--- src/rtl/cla_pipe_adder.sv ---
// rtl/cla_pipe_adder.sv - pipelined carry-lookahead adder with valid/ready handshake
//
// Computes {Cout,Sum} = A + B + Cin over WIDTH bits using a two-level lookahead
// tree: bit propagate/generate, per-BLOCK group P/G, then group carries across
// blocks. Also exports the whole-word group generate G (independent of Cin) and
// group propagate P so wider adders can be chained from this block.
//
// The arithmetic is evaluated in front of rank 0; STAGES register ranks then
// carry the result to the outputs, each rank with its own valid bit and full
// back-pressure, so latency is exactly STAGES cycles at one op per cycle.
//
// Optional feature macro: CLA_PIPE_OVF_EN adds the signed-overflow output V.
//
// Parameters:
//   WIDTH   operand/sum width, multiple of BLOCK and >= BLOCK
//   BLOCK   lookahead group size in bits (2, 4 or 8)
//   STAGES  pipeline latency in cycles (1..4)
//
// Ports:
//   Clk        clock, rising edge
//   Reset      synchronous active-high reset
//   in_valid   A/B/Cin hold an operation
//   in_ready   adder accepts an operation this cycle (0 while Reset=1)
//   A, B       operands
//   Cin        carry-in
//   out_valid  Sum/Cout/G/P(/V) hold a result
//   out_ready  consumer takes the result this cycle
//   Sum        (A+B+Cin)[WIDTH-1:0]
//   Cout       carry out of bit WIDTH-1
//   G          full-word group generate
//   P          full-word group propagate
//   V          signed overflow (CLA_PIPE_OVF_EN only)

module cla_pipe_adder #(
    parameter int WIDTH  = 16,
    parameter int BLOCK  = 4,
    parameter int STAGES = 2
) (
    input  logic             Clk,
    input  logic             Reset,
    input  logic             in_valid,
    output logic             in_ready,
    input  logic [WIDTH-1:0] A,
    input  logic [WIDTH-1:0] B,
    input  logic             Cin,
    output logic             out_valid,
    input  logic             out_ready,
    output logic [WIDTH-1:0] Sum,
    output logic             Cout,
    output logic             G,
    output logic             P
`ifdef CLA_PIPE_OVF_EN
    ,
    output logic             V
`endif
);

    localparam int NBLK = WIDTH / BLOCK;

    // Result word carried through the ranks: {[V,] Cout, G, P, Sum}
`ifdef CLA_PIPE_OVF_EN
    localparam int RW = WIDTH + 4;
`else
    localparam int RW = WIDTH + 3;
`endif

    // ------------------------------------------------------------------
    // Lookahead tree
    // ------------------------------------------------------------------
    logic [WIDTH-1:0] p_bit;
    logic [WIDTH-1:0] g_bit;
    logic [NBLK-1:0]  blk_p;
    logic [NBLK-1:0]  blk_g;
    logic [WIDTH-1:0] sum_d;
    logic             word_g;
    logic             word_p;
    logic             cout_d;
`ifdef CLA_PIPE_OVF_EN
    logic             c_msb;
    logic             v_d;
`endif
    logic [RW-1:0]    res_d;

    assign p_bit = A ^ B;
    assign g_bit = A & B;

    // Per-block group propagate/generate, folded from the LSB of the block up.
    always_comb begin : blk_pg
        logic bp;
        logic bg;
        blk_p = '0;
        blk_g = '0;
        for (int b = 0; b < NBLK; b++) begin
            bp = 1'b1;
            bg = 1'b0;
            for (int i = 0; i < BLOCK; i++) begin
                bg = g_bit[b*BLOCK+i] | (p_bit[b*BLOCK+i] & bg);
                bp = bp & p_bit[b*BLOCK+i];
            end
            blk_p[b] = bp;
            blk_g[b] = bg;
        end
    end

    // Block carries come from the group P/G only; the bit carries inside a
    // block are derived from that block's carry-in. A second chain with a
    // zero carry-in yields the word generate, which must not depend on Cin.
    always_comb begin : carry_sum
        logic blk_c;
        logic bit_c;
        logic gchain;
        sum_d  = '0;
        blk_c  = Cin;
        gchain = 1'b0;
`ifdef CLA_PIPE_OVF_EN
        c_msb  = 1'b0;
`endif
        for (int b = 0; b < NBLK; b++) begin
            bit_c = blk_c;
            for (int i = 0; i < BLOCK; i++) begin
                sum_d[b*BLOCK+i] = p_bit[b*BLOCK+i] ^ bit_c;
`ifdef CLA_PIPE_OVF_EN
                if (b*BLOCK + i == WIDTH - 1) begin
                    c_msb = bit_c;
                end
`endif
                bit_c = g_bit[b*BLOCK+i] | (p_bit[b*BLOCK+i] & bit_c);
            end
            blk_c  = blk_g[b] | (blk_p[b] & blk_c);
            gchain = blk_g[b] | (blk_p[b] & gchain);
        end
        word_g = gchain;
    end

    assign word_p = &blk_p;
    assign cout_d = word_g | (word_p & Cin);

`ifdef CLA_PIPE_OVF_EN
    assign v_d   = c_msb ^ cout_d;
    assign res_d = {v_d, cout_d, word_g, word_p, sum_d};
`else
    assign res_d = {cout_d, word_g, word_p, sum_d};
`endif

    // ------------------------------------------------------------------
    // Pipeline ranks with elastic valid/ready flow control
    // ------------------------------------------------------------------
    logic [STAGES-1:0] v_q;
    logic [STAGES-1:0] adv;
    logic [RW-1:0]     res_q [STAGES];

    // A rank may load when it is empty or when its content moves on; the
    // condition ripples back from the output so a full pipe streams freely.
    always_comb begin : advance_chain
        logic a;
        adv = '0;
        a   = !v_q[STAGES-1] || out_ready;
        adv[STAGES-1] = a;
        for (int k = STAGES - 2; k >= 0; k--) begin
            a      = !v_q[k] || a;
            adv[k] = a;
        end
    end

    assign in_ready = adv[0] && !Reset;

    for (genvar k = 0; k < STAGES; k++) begin : g_rank
        logic          v_rank_q;
        logic [RW-1:0] res_rank_q;
        logic          prev_v;
        logic [RW-1:0] prev_res;

        if (k == 0) begin : g_head
            assign prev_v   = in_valid && in_ready;
            assign prev_res = res_d;
        end else begin : g_body
            assign prev_v   = v_q[k-1];
            assign prev_res = res_q[k-1];
        end

        // Data only loads with a valid token, so bubbles never disturb the
        // held result and unqualified operand values never enter the pipe.
        always_ff @(posedge Clk) begin
            if (Reset) begin
                v_rank_q   <= 1'b0;
                res_rank_q <= '0;
            end else if (adv[k]) begin
                v_rank_q <= prev_v;
                if (prev_v) begin
                    res_rank_q <= prev_res;
                end
            end
        end

        assign v_q[k]   = v_rank_q;
        assign res_q[k] = res_rank_q;
    end

    assign out_valid = v_q[STAGES-1];

`ifdef CLA_PIPE_OVF_EN
    assign {V, Cout, G, P, Sum} = res_q[STAGES-1];
`else
    assign {Cout, G, P, Sum} = res_q[STAGES-1];
`endif

endmodule

--- config.mk ---
export PLATFORM = ihp-sg13g2
export DESIGN_NAME = cla_pipe_adder
export DESIGN_NICKNAME = d
export VERILOG_FILES = /design/src/rtl/cla_pipe_adder.sv
export SDC_FILE = /design/constraint.sdc
export NUM_CORES = 1
export LEC_CHECK = 0
export BUFFER_PORTS_ARGS = -buffer_cell sg13g2_buf_2
export CORE_ASPECT_RATIO = 0.5
export CORE_UTILIZATION = 55
export CTS_CLUSTER_SIZE = 5
export DETAILED_ROUTE_END_ITERATION = 12
export GPL_ROUTABILITY_DRIVEN = 0
export MAX_ROUTING_LAYER = Metal4
export PLACE_DENSITY = 0.81
export SLEW_MARGIN = 40
export SYNTH_ARGS = -nofsm -noshare
export SYNTH_HDL_FRONTEND = slang
export SYNTH_SLANG_ARGS = --single-unit
--- constraint.sdc ---
create_clock -name Clk -period 1.6 [get_ports Clk]
set_input_delay 0.16 -clock Clk [delete_from_list [all_inputs] [get_ports Clk]]
set_output_delay 0.16 -clock Clk [all_outputs]
set_load 0.01 [all_outputs]
==> results of run 1 <==
-- sequential cells by signal, summed over array words and instances (netlist names) --
name               flops
g_rank.res_rank_q     38
g_rank.v_rank_q        1
out_valid              1
-- final cells by class --
type | instances | share of cell area [%]
Multi-Input combinational cell | 252 | 44.3
Sequential cell | 40 | 34.9
Timing Repair Buffer | 78 | 11.9
Tie cell | 40 | 5.17
Clock buffer | 9 | 2.33
Inverter | 14 | 1.36
-- stage by stage --
step	worst slack (ns)	utilization (%)	power [mW]	hold WS [ns]	cell area (µm²)
after detailed placement	0.0834	70.2	1.84	0.287	5480
after CTS	0.293	71.9	2.25	0.0955	5620
after global routing	0.122	71.9	2.33	0.0907	5620
final	0.265	71.9	2.25	0.108	5620
after floorplan	0.317	-	1.70	0.255	4900
after global placement	0.200	70.2	1.82	0.284	5480
-- cell usage in the layout, fill, tap and decap left out, types with 3 or more instances in the layout --
master / Yosys / routed
nor2b_1: 3 / 3
a21oi_1: 40 / 40
a21o_1: 4 / 4
nand3b_1: 15 / 15
o21ai_1: 28 / 28
or2_1: 4 / 4
inv_1: 14 / 14
nand4_1: 6 / 6
xnor2_1: 24 / 24
nor2_1: 18 / 18
and2_1: 9 / 9
a221oi_1: 4 / 4
dfrbpq_1: 40 / 40
buf_4: 0 / 9
nand3_1: 10 / 10
nor3_1: 10 / 10
nand2b_1: 7 / 7
buf_1: 11 / 21
nand2_1: 51 / 51
a22oi_1: 3 / 3
tiehi: 1 / 40
buf_2: 0 / 57
-- synthesized netlist by cell type (2+ instances only) --
cell / n / area share [%]
and2_1: 9 / 1.8
nand4_1: 6 / 1.4
o21ai_1: 28 / 5.5
dfrbpq_1: 40 / 42
a221oi_1: 4 / 1.3
or3_2: 2 / 0.63
or2_1: 4 / 0.79
nor4_2: 2 / 0.94
nor2_1: 18 / 2.8
buf_1: 11 / 1.7
xor2_1: 2 / 0.63
xnor2_1: 24 / 7.6
a21oi_1: 40 / 7.9
a21o_1: 4 / 1.1
nor3_1: 10 / 2.0
nand2b_1: 7 / 1.4
nor4_1: 2 / 0.47
nand3_1: 10 / 2.0
or4_1: 2 / 0.63
or3_1: 2 / 0.55
nand3b_1: 15 / 4.1
a22oi_1: 3 / 0.71
nor2b_1: 3 / 0.59
nand2_1: 51 / 8.0
inv_1: 14 / 1.7
-- cells by family (layout without fill, tap and decap cells) --
kind of cell | count (synthesis) | in the layout | synth area share, %
AND/OR/NAND/NOR | 146 | 146 | 29.0
buffers and inverters | 25 | 101 | 3.38
other | 1 | 40 | 0.157
multiplexers | 1 | 1 | 0.393
AO/OA/AOI/OAI | 79 | 79 | 16.4
flip-flops | 40 | 40 | 42.5
XOR/XNOR | 26 | 26 | 8.18
-- metal layers --
layer | share of wire [%] | global-route usage (%)
Metal5 | 0 | -
Metal4 | 2.9 | 0.175
Metal3 | 46 | 13.4
Metal2 | 51 | 19.4
-- where the power goes --
part	total [mW]	internal (mW)	switching [mW]
logic	0.348	0.145	0.203
registers	1.48	1.45	0.0316
clock network	0.421	0.206	0.215
total	2.24	1.80	0.449
-- worst min path at each step --
stage / to / startpoint / cells past startpoint / slack (ns)
finish: g_rank[0].v_rank_q$_SDFFE_PP0P_ / in_valid / 3 / 0.11
global route: g_rank[0].v_rank_q$_SDFFE_PP0P_ / in_valid / 3 / 0.09
CTS: g_rank[0].v_rank_q$_SDFFE_PP0P_ / in_valid / 3 / 0.1
detailed placement: g_rank[1].res_rank_q[14]$_SDFFE_PP0P_ / g_rank[0].res_rank_q[14]$_SDFFE_PP0P_ / 2 / 0.29
global placement: g_rank[1].res_rank_q[14]$_SDFFE_PP0P_ / g_rank[0].res_rank_q[14]$_SDFFE_PP0P_ / 2 / 0.28
floorplan: g_rank[0].v_rank_q$_SDFFE_PP0P_ / in_valid / 2 / 0.25
-- critical path: cells and delay by family, from the launching register on --
kind,cells,cell delay (ns)
flops,1,0.20
simple gates,2,0.34
compound gates,4,0.45
buf+inv,1,0.22
==> results by group, run 1 <==
STA
  – Max-fanout violation count: 0
  – Fmax: 749 MHz
  – Final Skew: 0.00349 ns
  – Slew @ Worst Pin: 0.329 ns
  – Min cycle time layout: 1.34 ns
  – RSZ-0062 raised after global routing: no
  – Pins Over Slew Limit: 0
  – Relative slew slack: 86.9%
  – Final setup vio count: 0
  – Period utilization: 83.4%
  – Fin Setup TNS: 0 ns
  – Count of final hold-check violations: 0

Setup path
  – R2r setup slk: 0.26 ns
  – Worst r2r path cells: 7
  – Required time of the critical path: 1.71 ns
  – Crit path launch: out_valid$_SDFFE_PP0P_
  – CP peak stage delay: 0.24 ns
  – FF-to-FF End: g_rank[0].res_rank_q[18]$_SDFFE_PP0P_
  – Startpoint types: flop
  – Critical path peak fanout: 8
  – Crit end category: flop
  – Slowest stage cell, crit path: and2_1
  – Critical path arrival: 1.44 ns
  – Worst R2R Start: out_valid$_SDFFE_PP0P_
  – Critical Path End: g_rank[0].res_rank_q[18]$_SDFFE_PP0P_
  – Critical path, cell by cell: nor2b_1 -> a21oi_1 -> and2_1 -> buf_1 -> o21ai_1 -> o21ai_1 -> a21oi_1
  – WS Path Type: flop to flop

Route
  – DR vias: 2459
  – Starting DRT DRC Count: 164
  – Wire length on Metal2: 4770 µm
  – Routed wire length on Metal3: 4320 µm
  – Drt wl/cell: 21.6 µm
  – Antenna-violating nets left: 0
  – Metal4 WL: 269 µm
  – WL final: 9370 µm
  – Drt via density: 5.68
  – DRC viols: 0
  – Initial DRT Pass Iterations: 4

Place
  – Inst Count DP: 424
  – Port Buffer Count: 57
  – Post-DP HPWL: 7900 µm

Synthesis
  – Ys Warns: 1
  – Count of cell types in the netlist: 30
  – Post-synthesis sequential area ratio: 42.5%
  – Cells after Synth: 318
  – Synth Area per Inst: 14.5 µm²
  – Synth Register Bits: 40
  – Ys flop type: dfrbpq_1
  – Post-synthesis cell area: 4610 µm²

Global routing
  – Initial antenna violation count: 0
  – Largest net degree at the start of global routing: 9
  – Overflow after GRT: 0
  – Number of global-route vias before repair: 2492
  – First-pass GRT wire length: 14900 µm
  – Gr usage total: 11.2%

Clocking
  – CTS root buf: buf_4
  – Post-CTS setup buffer count: 0
  – CTS Hold Bufs: 0
  – CTS HTree Levels: 3
  – Worst-Skew Late Latency: 0.23 ns
  – Clock net sink count: 40
  – Max Buffers Root-to-Sink: 2
  – Reg clk slew, reported paths: 0.04 ns
  – Num CTS Buffers: 9
  – Post_cts resized: 0
  – CTS tree: done

Floorplanning
  – Rows: 16
  – Starting Density: 59.1%
  – Well tap count: 0
  – Die area: 16400 µm²
  – Die height: 99.8 µm
  – Core Area: 7810 µm²
  – # IOs: 58
  – Die width: 165 µm

Layout
  – Proportion of layout cells with a drive suffix above 1: 16.6%
  – Area grow syn2layout: 21.8%
  – Fin nets: 472
  – Area occupied by multi-input gates: 2490 µm²
  – N_diodes: 0
  – Layout Cells excl Fill: 433
  – Fill cell count: 387
  – Register area: 1960 µm²

Flow run
  – Max_cap viols: 0

Power and ir drop
  – Power per cell area: 400 nW/µm²
  – Maximum vdd drop: 11700 µV
  – LEAKAGE: 164 nW

Status
  – Outcome: finished clean

Worst hold path
  – Min-delay worst type: input pin to flop
No activity file was read; power rests on OpenSTA's default activity.
==> run 2, diff against run 1 <==
ABC_AREA = 1   (was not set)
CORE_UTILIZATION = 49   (was 55)
PLACE_DENSITY = 0.77   (was 0.81)
clock period = 1.1 ns   (was 1.6 ns; I/O delays follow)
==> results by group, run 2 <==
Status
  – Outcome: finished clean

Synthesis
  – Post-synthesis compound-gate area fraction: 19.0% (+2.6 points)
  – Synth Register Bits: 40 (unchanged)
  – Post-synth top area share: 46.7% (+4.2 points)
  – Synth top cells by count: a21oi_1 (46), dfrbpq_1 (40), o21ai_1 (39)
  – Post-synthesis xor/xnor area fraction: 9.34% (+1.2 points)
  – Ys flop type: dfrbpq_1
  – Mux cell area share after synthesis: 0% (-0.39 points)
  – Largest area contributor in the netlist: dfrbpq_1
  – Simple-gate share of the synthesized area: 18.0% (-11 points)
  – Cells after Synth: 289 (-9.1%)
  – Ys Warns: 1 (unchanged)
  – Largest family of logic cells by synthesized area: compound AO/OA/AOI/OAI gates
  – Synth Area per Inst: 14.5 µm² (+0.12%)
  – Dominant cells by area after synthesis: dfrbpq_1 (47%), a21oi_1 (9.9%), o21ai_1 (8.4%)
  – Post-synthesis cell area: 4200 µm² (-9.0%)
  – Post-synthesis sequential area ratio: 46.7% (+4.2 points)
  – Most common cell in the synthesized netlist: a21oi_1
  – Count of cell types in the netlist: 23 (-23%)

STA
  – Count of final hold-check violations: 0 (unchanged)
  – RSZ-0062 raised after global routing: yes
  – Final Skew: 0.00578 ns (+0.00229 ns)
  – Final setup vio count: 0 (unchanged)
  – Fin Setup TNS: 0 ns (unchanged)
  – Setup ws final: 0.0111 ns (-0.254 ns)
  – Fmax: 918 MHz
  – Max-fanout violation count: 0 (unchanged)
  – Relative slew slack: 92.8% (+5.9 points)
  – Slew @ Worst Pin: 0.180 ns (-0.149 ns)
  – Period utilization: 99.0%
  – Min cycle time layout: 1.09 ns
  – Pins Over Slew Limit: 0 (unchanged)

Layout
  – Top reg by flops: g_rank.res_rank_q
  – Most common cell after layout, fill and taps aside: buf_1
  – N_diodes: 0 (unchanged)
  – Register area: 1960 µm² (unchanged)
  – Commonest non-fill, non-tap cells in the layout: buf_1 (70), buf_2 (53), a21oi_1 (46), dfrbpq_1 (40), tiehi (40)
  – Area occupied by multi-input gates: 1980 µm² (-20%)
  – Max FFs per register: 38 (unchanged)
  – Fin nets: 502 (+6.4%)
  – Area grow syn2layout: 40.4%
  – Proportion of layout cells with a drive suffix above 1: 23.1% (+6.5 points)
  – Fill cell count: 351 (-9.3%)

Clocking
  – Num CTS Buffers: 9 (unchanged)
  – Max Buffers Root-to-Sink: 2 (unchanged)
  – CTS root buf: buf_4
  – Worst-Skew Late Latency: 0.22 ns (about the same)
  – Clock net sink count: 40 (unchanged)
  – CTS tree: done
  – CTS HTree Levels: 3 (unchanged)
  – Reg clk slew, reported paths: 0.04 ns (about the same)
  – CTS Hold Bufs: 0 (unchanged)

Place
  – Pre-CTS setup slack: -0.168 ns (-0.252 ns)
  – Port Buffer Count: 57 (unchanged)
  – Post-DP HPWL: 6920 µm (-12%)

Power and ir drop
  – Comb pwr share: 17.4% (+1.9 points)
  – Sw Ratio: 19.3% (-0.71 points)
  – LEAKAGE: 169 nW (+3.3%)
  – Clk pwr share: 18.2% (-0.5 points)
  – Maximum vdd drop: 12400 µV (+6.0%)
  – Power per cell area: 560 nW/µm² (+40%)
  – Net Sw Power: 636 µW (+42%)
  – Internal Power: 2.66 mW (+48%)
  – Reg power frac: 64.3% (-1.5 points)
  – Total power: 3.30 mW (+47%)

Setup path
  – Family with the most delay on the worst path: simple AND/OR/NAND/NOR gates
  – Slowest stage cell, crit path: xnor2_1
  – Required time of the critical path: 1.21 ns (-0.50 ns)
  – Levels on crit path: 15 (+8)
  – WS Path Type: input pin to flop
  – Critical path, cell by cell: buf_8 -> xnor2_1 -> nor2_2 -> nand3_1 -> nand2_2 -> nand2_2 -> nand2_2 -> nand2_2 -> nand2_2 -> buf_1 -> buf_1 -> buf_1 -> buf_1 -> xnor2_1 -> a21oi_1
  – Buf+Inv Stages, Crit Path: 5 (+4)
  – Critical path peak fanout: 3 (-5)
  – CP peak stage delay: 0.13 ns (-0.11 ns)
  – Critical path arrival: 1.20 ns (-0.24 ns)
  – Top cell by count, worst path: nand2_2
  – Startpoint types: input pin
  – Crit end category: flop
  – Worst r2r path cells: 9 (+2)

Route
  – DRC viols: 0 (unchanged)
  – Uppermost routed layer: Metal4
  – Starting DRT DRC Count: 104 (-37%)
  – WL final: 8310 µm (-11%)
  – DR vias: 2214 (-10%)
  – Wire length on Metal2: 4120 µm (-14%)
  – Drt wl/cell: 18.0 µm (-17%)
  – Routed wire length on Metal3: 4070 µm (-5.9%)
  – Metal4 WL: 123 µm (-54%)
  – Drt via density: 4.78 (-16%)
  – Initial DRT Pass Iterations: 4 (unchanged)
  – Antenna-violating nets left: 0 (unchanged)

Floorplanning
  – Starting Density: 53.1% (-5.9 points)
  – Die width: 166 µm (+0.84%)
  – Rows: 16 (unchanged)
  – Well tap count: 0 (unchanged)
  – Die area: 16700 µm² (+1.5%)
  – # IOs: 58 (unchanged)
  – Die height: 100 µm (+0.69%)
  – Core Area: 7900 µm² (+1.1%)

Flow run
  – Max_cap viols: 0 (unchanged)

Worst hold path
  – Min-delay worst type: input pin to flop
  – Hold path cells: 2 (-1)

Global routing
  – Overflow after GRT: 0 (unchanged)
  – Largest net degree at the start of global routing: 9 (unchanged)
  – Initial antenna violation count: 0 (unchanged)
  – First-pass GRT wire length: 12700 µm (-15%)
  – Number of global-route vias before repair: 2350 (-5.7%)
  – Gr usage total: 9.54% (-1.7 points)
run 2: cell types whose count changed after synthesis, moves of 7 or more:
cell / before / now
nor2_1: 18 / 10
nand3b_1: 15 / 0
inv_1: 14 / 38
nor3_1: 10 / 0
nand2_1: 51 / 35
nand2_2: 0 / 18
and2_1: 9 / 1
o21ai_1: 28 / 39
xor2_1: 2 / 9
run 2: final cells by class:
| class | count | area share [%] |
|---|---|---|
| Tie cell | 40 | 4.93 |
| Multi-Input combinational cell | 200 | 33.6 |
| Sequential cell | 40 | 33.3 |
| Clock buffer | 9 | 2.22 |
| Timing Repair Buffer | 136 | 22.5 |
| Inverter | 38 | 3.51 |
run 2: metal layers:
layer	up-vias	GRT usage, %
Metal5	-	-
Metal1	1272	-
Metal4	0	0.0592
Metal3	23	12.3
Metal2	919	15.0
run 2: power groups by stage:
stage	clock network (mW)	logic [mW]	registers (mW)
after global placement	0	0.500	2.14
after detailed placement	0	0.520	2.15
after CTS	0.615	0.521	2.12
after global routing	0.669	0.639	2.13
final	0.602	0.576	2.12
after floorplan	0	0.291	2.14
run 2: through the flow:
stage	std cells	hold slack [ns]	utilization [%]	area, µm²
finish	463	0.0511	74.6	5890
global route	463	0.0300	74.6	5890
CTS	454	0.0328	70.9	5600
detailed placement	445	0.276	69.3	5470
global placement	445	0.269	69.3	5470
floorplan	328	0.163	-	4480
run 2: cells by family (layout without fill, tap and decap cells):
| logic type | Yosys count | count (layout) |
|---|---|---|
| xor gates and xnor gates | 27 | 27 |
| buffers and inverters | 48 | 183 |
| DFF | 40 | 40 |
| and+or+nand+nor | 86 | 86 |
| other | 1 | 40 |
| AOI/OAI and AO/OA | 87 | 87 |
run 2: worst paths after layout:
kind / start / end / slack, ns
min reg2reg: g_rank[1].res_rank_q[14]$_SDFFE_PP0P_ / g_rank[1].res_rank_q[14]$_SDFFE_PP0P_ / 0.29
max: B[0] / g_rank[0].res_rank_q[12]$_SDFFE_PP0P_ / 0.01
min: Reset / g_rank[0].res_rank_q[17]$_SDFFE_PP0P_ / 0.05
max reg2reg: out_valid$_SDFFE_PP0P_ / g_rank[0].res_rank_q[18]$_SDFFE_PP0P_ / 0.09
run 2: timing repair:
action,in CTS,in global routing
endpoints found under the setup margin,0,5
setup buffers,0,9
gates resized for setup,0,20
==> run 3, diff against run 2 <==
CORE_UTILIZATION = 32   (was 49)
PLACE_DENSITY = not set   (was 0.77)
clock period = 1 ns   (was 1.1 ns; I/O delays follow)
==> results by group, run 3 (synthesis gave the netlist of run 2 again) <==
Setup path
  – WS Path Type: input pin to flop
  – Top cell by count, worst path: nand2_2
  – Worst R2R Start: out_valid$_SDFFE_PP0P_
  – R2r setup slk: -0.05 ns (-0.14 ns)
  – Critical path arrival: 1.15 ns (-0.05 ns)
  – Crit end category: flop
  – CP peak stage delay: 0.12 ns (about the same)
  – Required time of the critical path: 1.05 ns (-0.16 ns)
  – Family with the most delay on the worst path: simple AND/OR/NAND/NOR gates
  – Startpoint types: input pin
  – Worst r2r path cells: 9 (unchanged)
  – Buf+Inv Stages, Crit Path: 1 (-4)
  – Critical path peak fanout: 3 (unchanged)
  – FF-to-FF End: g_rank[0].res_rank_q[18]$_SDFFE_PP0P_
  – Slowest stage cell, crit path: xnor2_1
  – Critical path, cell by cell: buf_8 -> xnor2_1 -> nor2_2 -> nand3_1 -> nand2_2 -> nand2_2 -> nand2_2 -> nand2_2 -> nand2_2 -> nand2_2 -> nand2_2 -> nand2_2 -> nand2_2 -> nand2_2 -> nand2_2 -> nand2_2 -> nand2_2 -> a21oi_2

STA
  – Count of final hold-check violations: 0 (unchanged)
  – Setup ws final: -0.0951 ns (-0.106 ns)
  – RSZ-0062 raised after global routing: yes
  – Min cycle time layout: 1.10 ns
  – Final setup vio count: 9 (+9)
  – Max-fanout violation count: 0 (unchanged)
  – Final Skew: 0.00145 ns (-0.00434 ns)
  – Slew @ Worst Pin: 0.179 ns (-0.000482 ns)
  – Fmax: 913 MHz
  – Pins Over Slew Limit: 0 (unchanged)
  – Fin Setup TNS: -0.384 ns (-0.384 ns)
  – Period utilization: 110%
  – Relative slew slack: 92.9% (about the same)

Global routing
  – Overflow after GRT: 0 (unchanged)
  – Number of global-route vias before repair: 2675 (+14%)
  – First-pass GRT wire length: 15000 µm (+18%)
  – Gr usage total: 7.77% (-1.8 points)
  – Initial antenna violation count: 0 (unchanged)
  – Largest net degree at the start of global routing: 9 (unchanged)

Layout
  – Area grow syn2layout: 54.6%
  – Most common cell after layout, fill and taps aside: buf_1
  – Fin nets: 543 (+8.2%)
  – Max FFs per register: 38 (unchanged)
  – Fill cell count: 783 (+120%)
  – Top reg by flops: g_rank.res_rank_q
  – N_diodes: 0 (unchanged)
  – Proportion of layout cells with a drive suffix above 1: 24.8% (+1.7 points)
  – Final design utilization: 50.7% (-24 points)
  – Commonest non-fill, non-tap cells in the layout: buf_1 (104), buf_2 (56), a21oi_1 (42), dfrbpq_1 (40), tiehi (40)

Floorplanning
  – Die width: 197 µm (+19%)
  – Core Area: 12800 µm² (+62%)
  – Die area: 22800 µm² (+37%)
  – Die height: 116 µm (+15%)
  – Well tap count: 0 (unchanged)
  – Starting Density: 32.8% (-20 points)
  – Rows: 21 (+5)
  – # IOs: 58 (unchanged)

Clocking
  – Worst-Skew Late Latency: 0.17 ns (-0.05 ns)
  – CTS tree: done
  – Clock net sink count: 40 (unchanged)
  – Reg clk slew, reported paths: 0.03 ns (about the same)
  – Num CTS Buffers: 9 (unchanged)
  – CTS root buf: buf_8
  – Max Buffers Root-to-Sink: 2 (unchanged)
  – CTS HTree Levels: 3 (unchanged)

Flow run
  – Max_cap viols: 0 (unchanged)

Worst hold path
  – Hold_sp: Reset
  – Hold path cells: 3 (+1)
  – Min-delay worst type: input pin to flop
  – WHS Endpoint: g_rank[0].res_rank_q[17]$_SDFFE_PP0P_

Place
  – Post-DP HPWL: 7060 µm (+2.0%)
  – Port Buffer Count: 57 (unchanged)

Route
  – Antenna-violating nets left: 0 (unchanged)
  – DR vias: 2403 (+8.5%)
  – Initial DRT Pass Iterations: 4 (unchanged)
  – Starting DRT DRC Count: 83 (-20%)
  – Drt wl/cell: 18.4 µm (+2.3%)
  – Drt via density: 4.77 (-0.29%)
  – WL final: 9250 µm (+11%)
  – DRC viols: 0 (unchanged)

Power and ir drop
  – Maximum vdd drop: 6590 µV (-47%)
  – LEAKAGE: 430 nW (+150%)
  – Power per cell area: 634 nW/µm² (+13%)
  – Total power: 4.12 mW (+25%)

Status
  – Failing checks: setup timing
  – Outcome: finished with violations
## run 3: changes by cell type in the layout (fill, tap and decap cells not counted), moves of 2 or more
cell | before | now
a21oi_2 | 1 | 5
buf_8 | 6 | 20
inv_1 | 38 | 36
buf_2 | 53 | 56
a21oi_1 | 46 | 42
nand2_1 | 28 | 24
buf_16 | 3 | 6
buf_4 | 13 | 0
buf_1 | 70 | 104
nand2_2 | 25 | 29
## run 3: worst max-delay path by stage
stage	start	end	slack [ns]	cells after the start
final	A[3]	g_rank[0].res_rank_q[15]$_SDFFE_PP0P_	-0.1	18
after global routing	B[2]	g_rank[0].res_rank_q[15]$_SDFFE_PP0P_	-0.18	17
after CTS	B[2]	g_rank[0].res_rank_q[15]$_SDFFE_PP0P_	-0.06	18
after detailed placement	A[3]	g_rank[0].res_rank_q[15]$_SDFFE_PP0P_	-0.27	18
after global placement	A[4]	g_rank[0].res_rank_q[15]$_SDFFE_PP0P_	-0.22	15
after floorplan	A[0]	g_rank[0].res_rank_q[15]$_SDFFE_PP0P_	-0.12	16
## run 3: what timing repair did
action                                  4_1_cts  5_1_grt
endpoints found under the hold margin         0        0
cloned                                        0        0
hold buffers                                  0        0
resized for setup                            15       31
setup buffers                                27       10
pin swaps                                    15       19
endpoints found under the setup margin       17       28
## run 3: metrics by stage
stage	cell area, µm²	hold WS (ns)	cells	setup WS [ns]
2_1_floorplan	4490	0.153	328	-0.118
3_3_place_gp	5680	0.276	469	-0.220
3_5_place_dp	5680	0.280	469	-0.267
4_1_cts	6250	0.208	502	-0.0638
5_1_grt	6490	0.232	504	-0.182
6_report	6490	0.230	504	-0.0951
## run 3: report_power, final
part | switching (mW) | total [mW] | internal [mW]
Sequential | 0.0373 | 2.34 | 2.30
Combinational | 0.353 | 0.727 | 0.374
Clock | 0.392 | 1.05 | 0.659
Total | 0.782 | 4.12 | 3.33
## run 3: routing by layer
metal | wire, µm | vias up | global-route usage, % | share of wire, %
Metal5 | 0 | - | - | 0
Metal4 | 286 | 0 | 0.293 | 3.1
Metal3 | 4440 | 44 | 10.1 | 48
Metal2 | 4520 | 998 | 12.3 | 49
Metal1 | - | 1361 | - | -
## run 3: layout make-up
type	count	area [µm²]	area share, %
Inverter	38	214	3.30
Clock buffer	9	212	3.27
Multi-Input combinational cell	200	2020	31.1
Sequential cell	40	1960	30.2
Tie cell	40	290	4.47
Timing Repair Buffer	177	1790	27.6
## run 3: tightest hold or removal path, delay by kind of cell
kind / cells / cell delay, ns
buffers and inverters: 2 / 0.21
AOI/OAI and AO/OA: 1 / 0.05
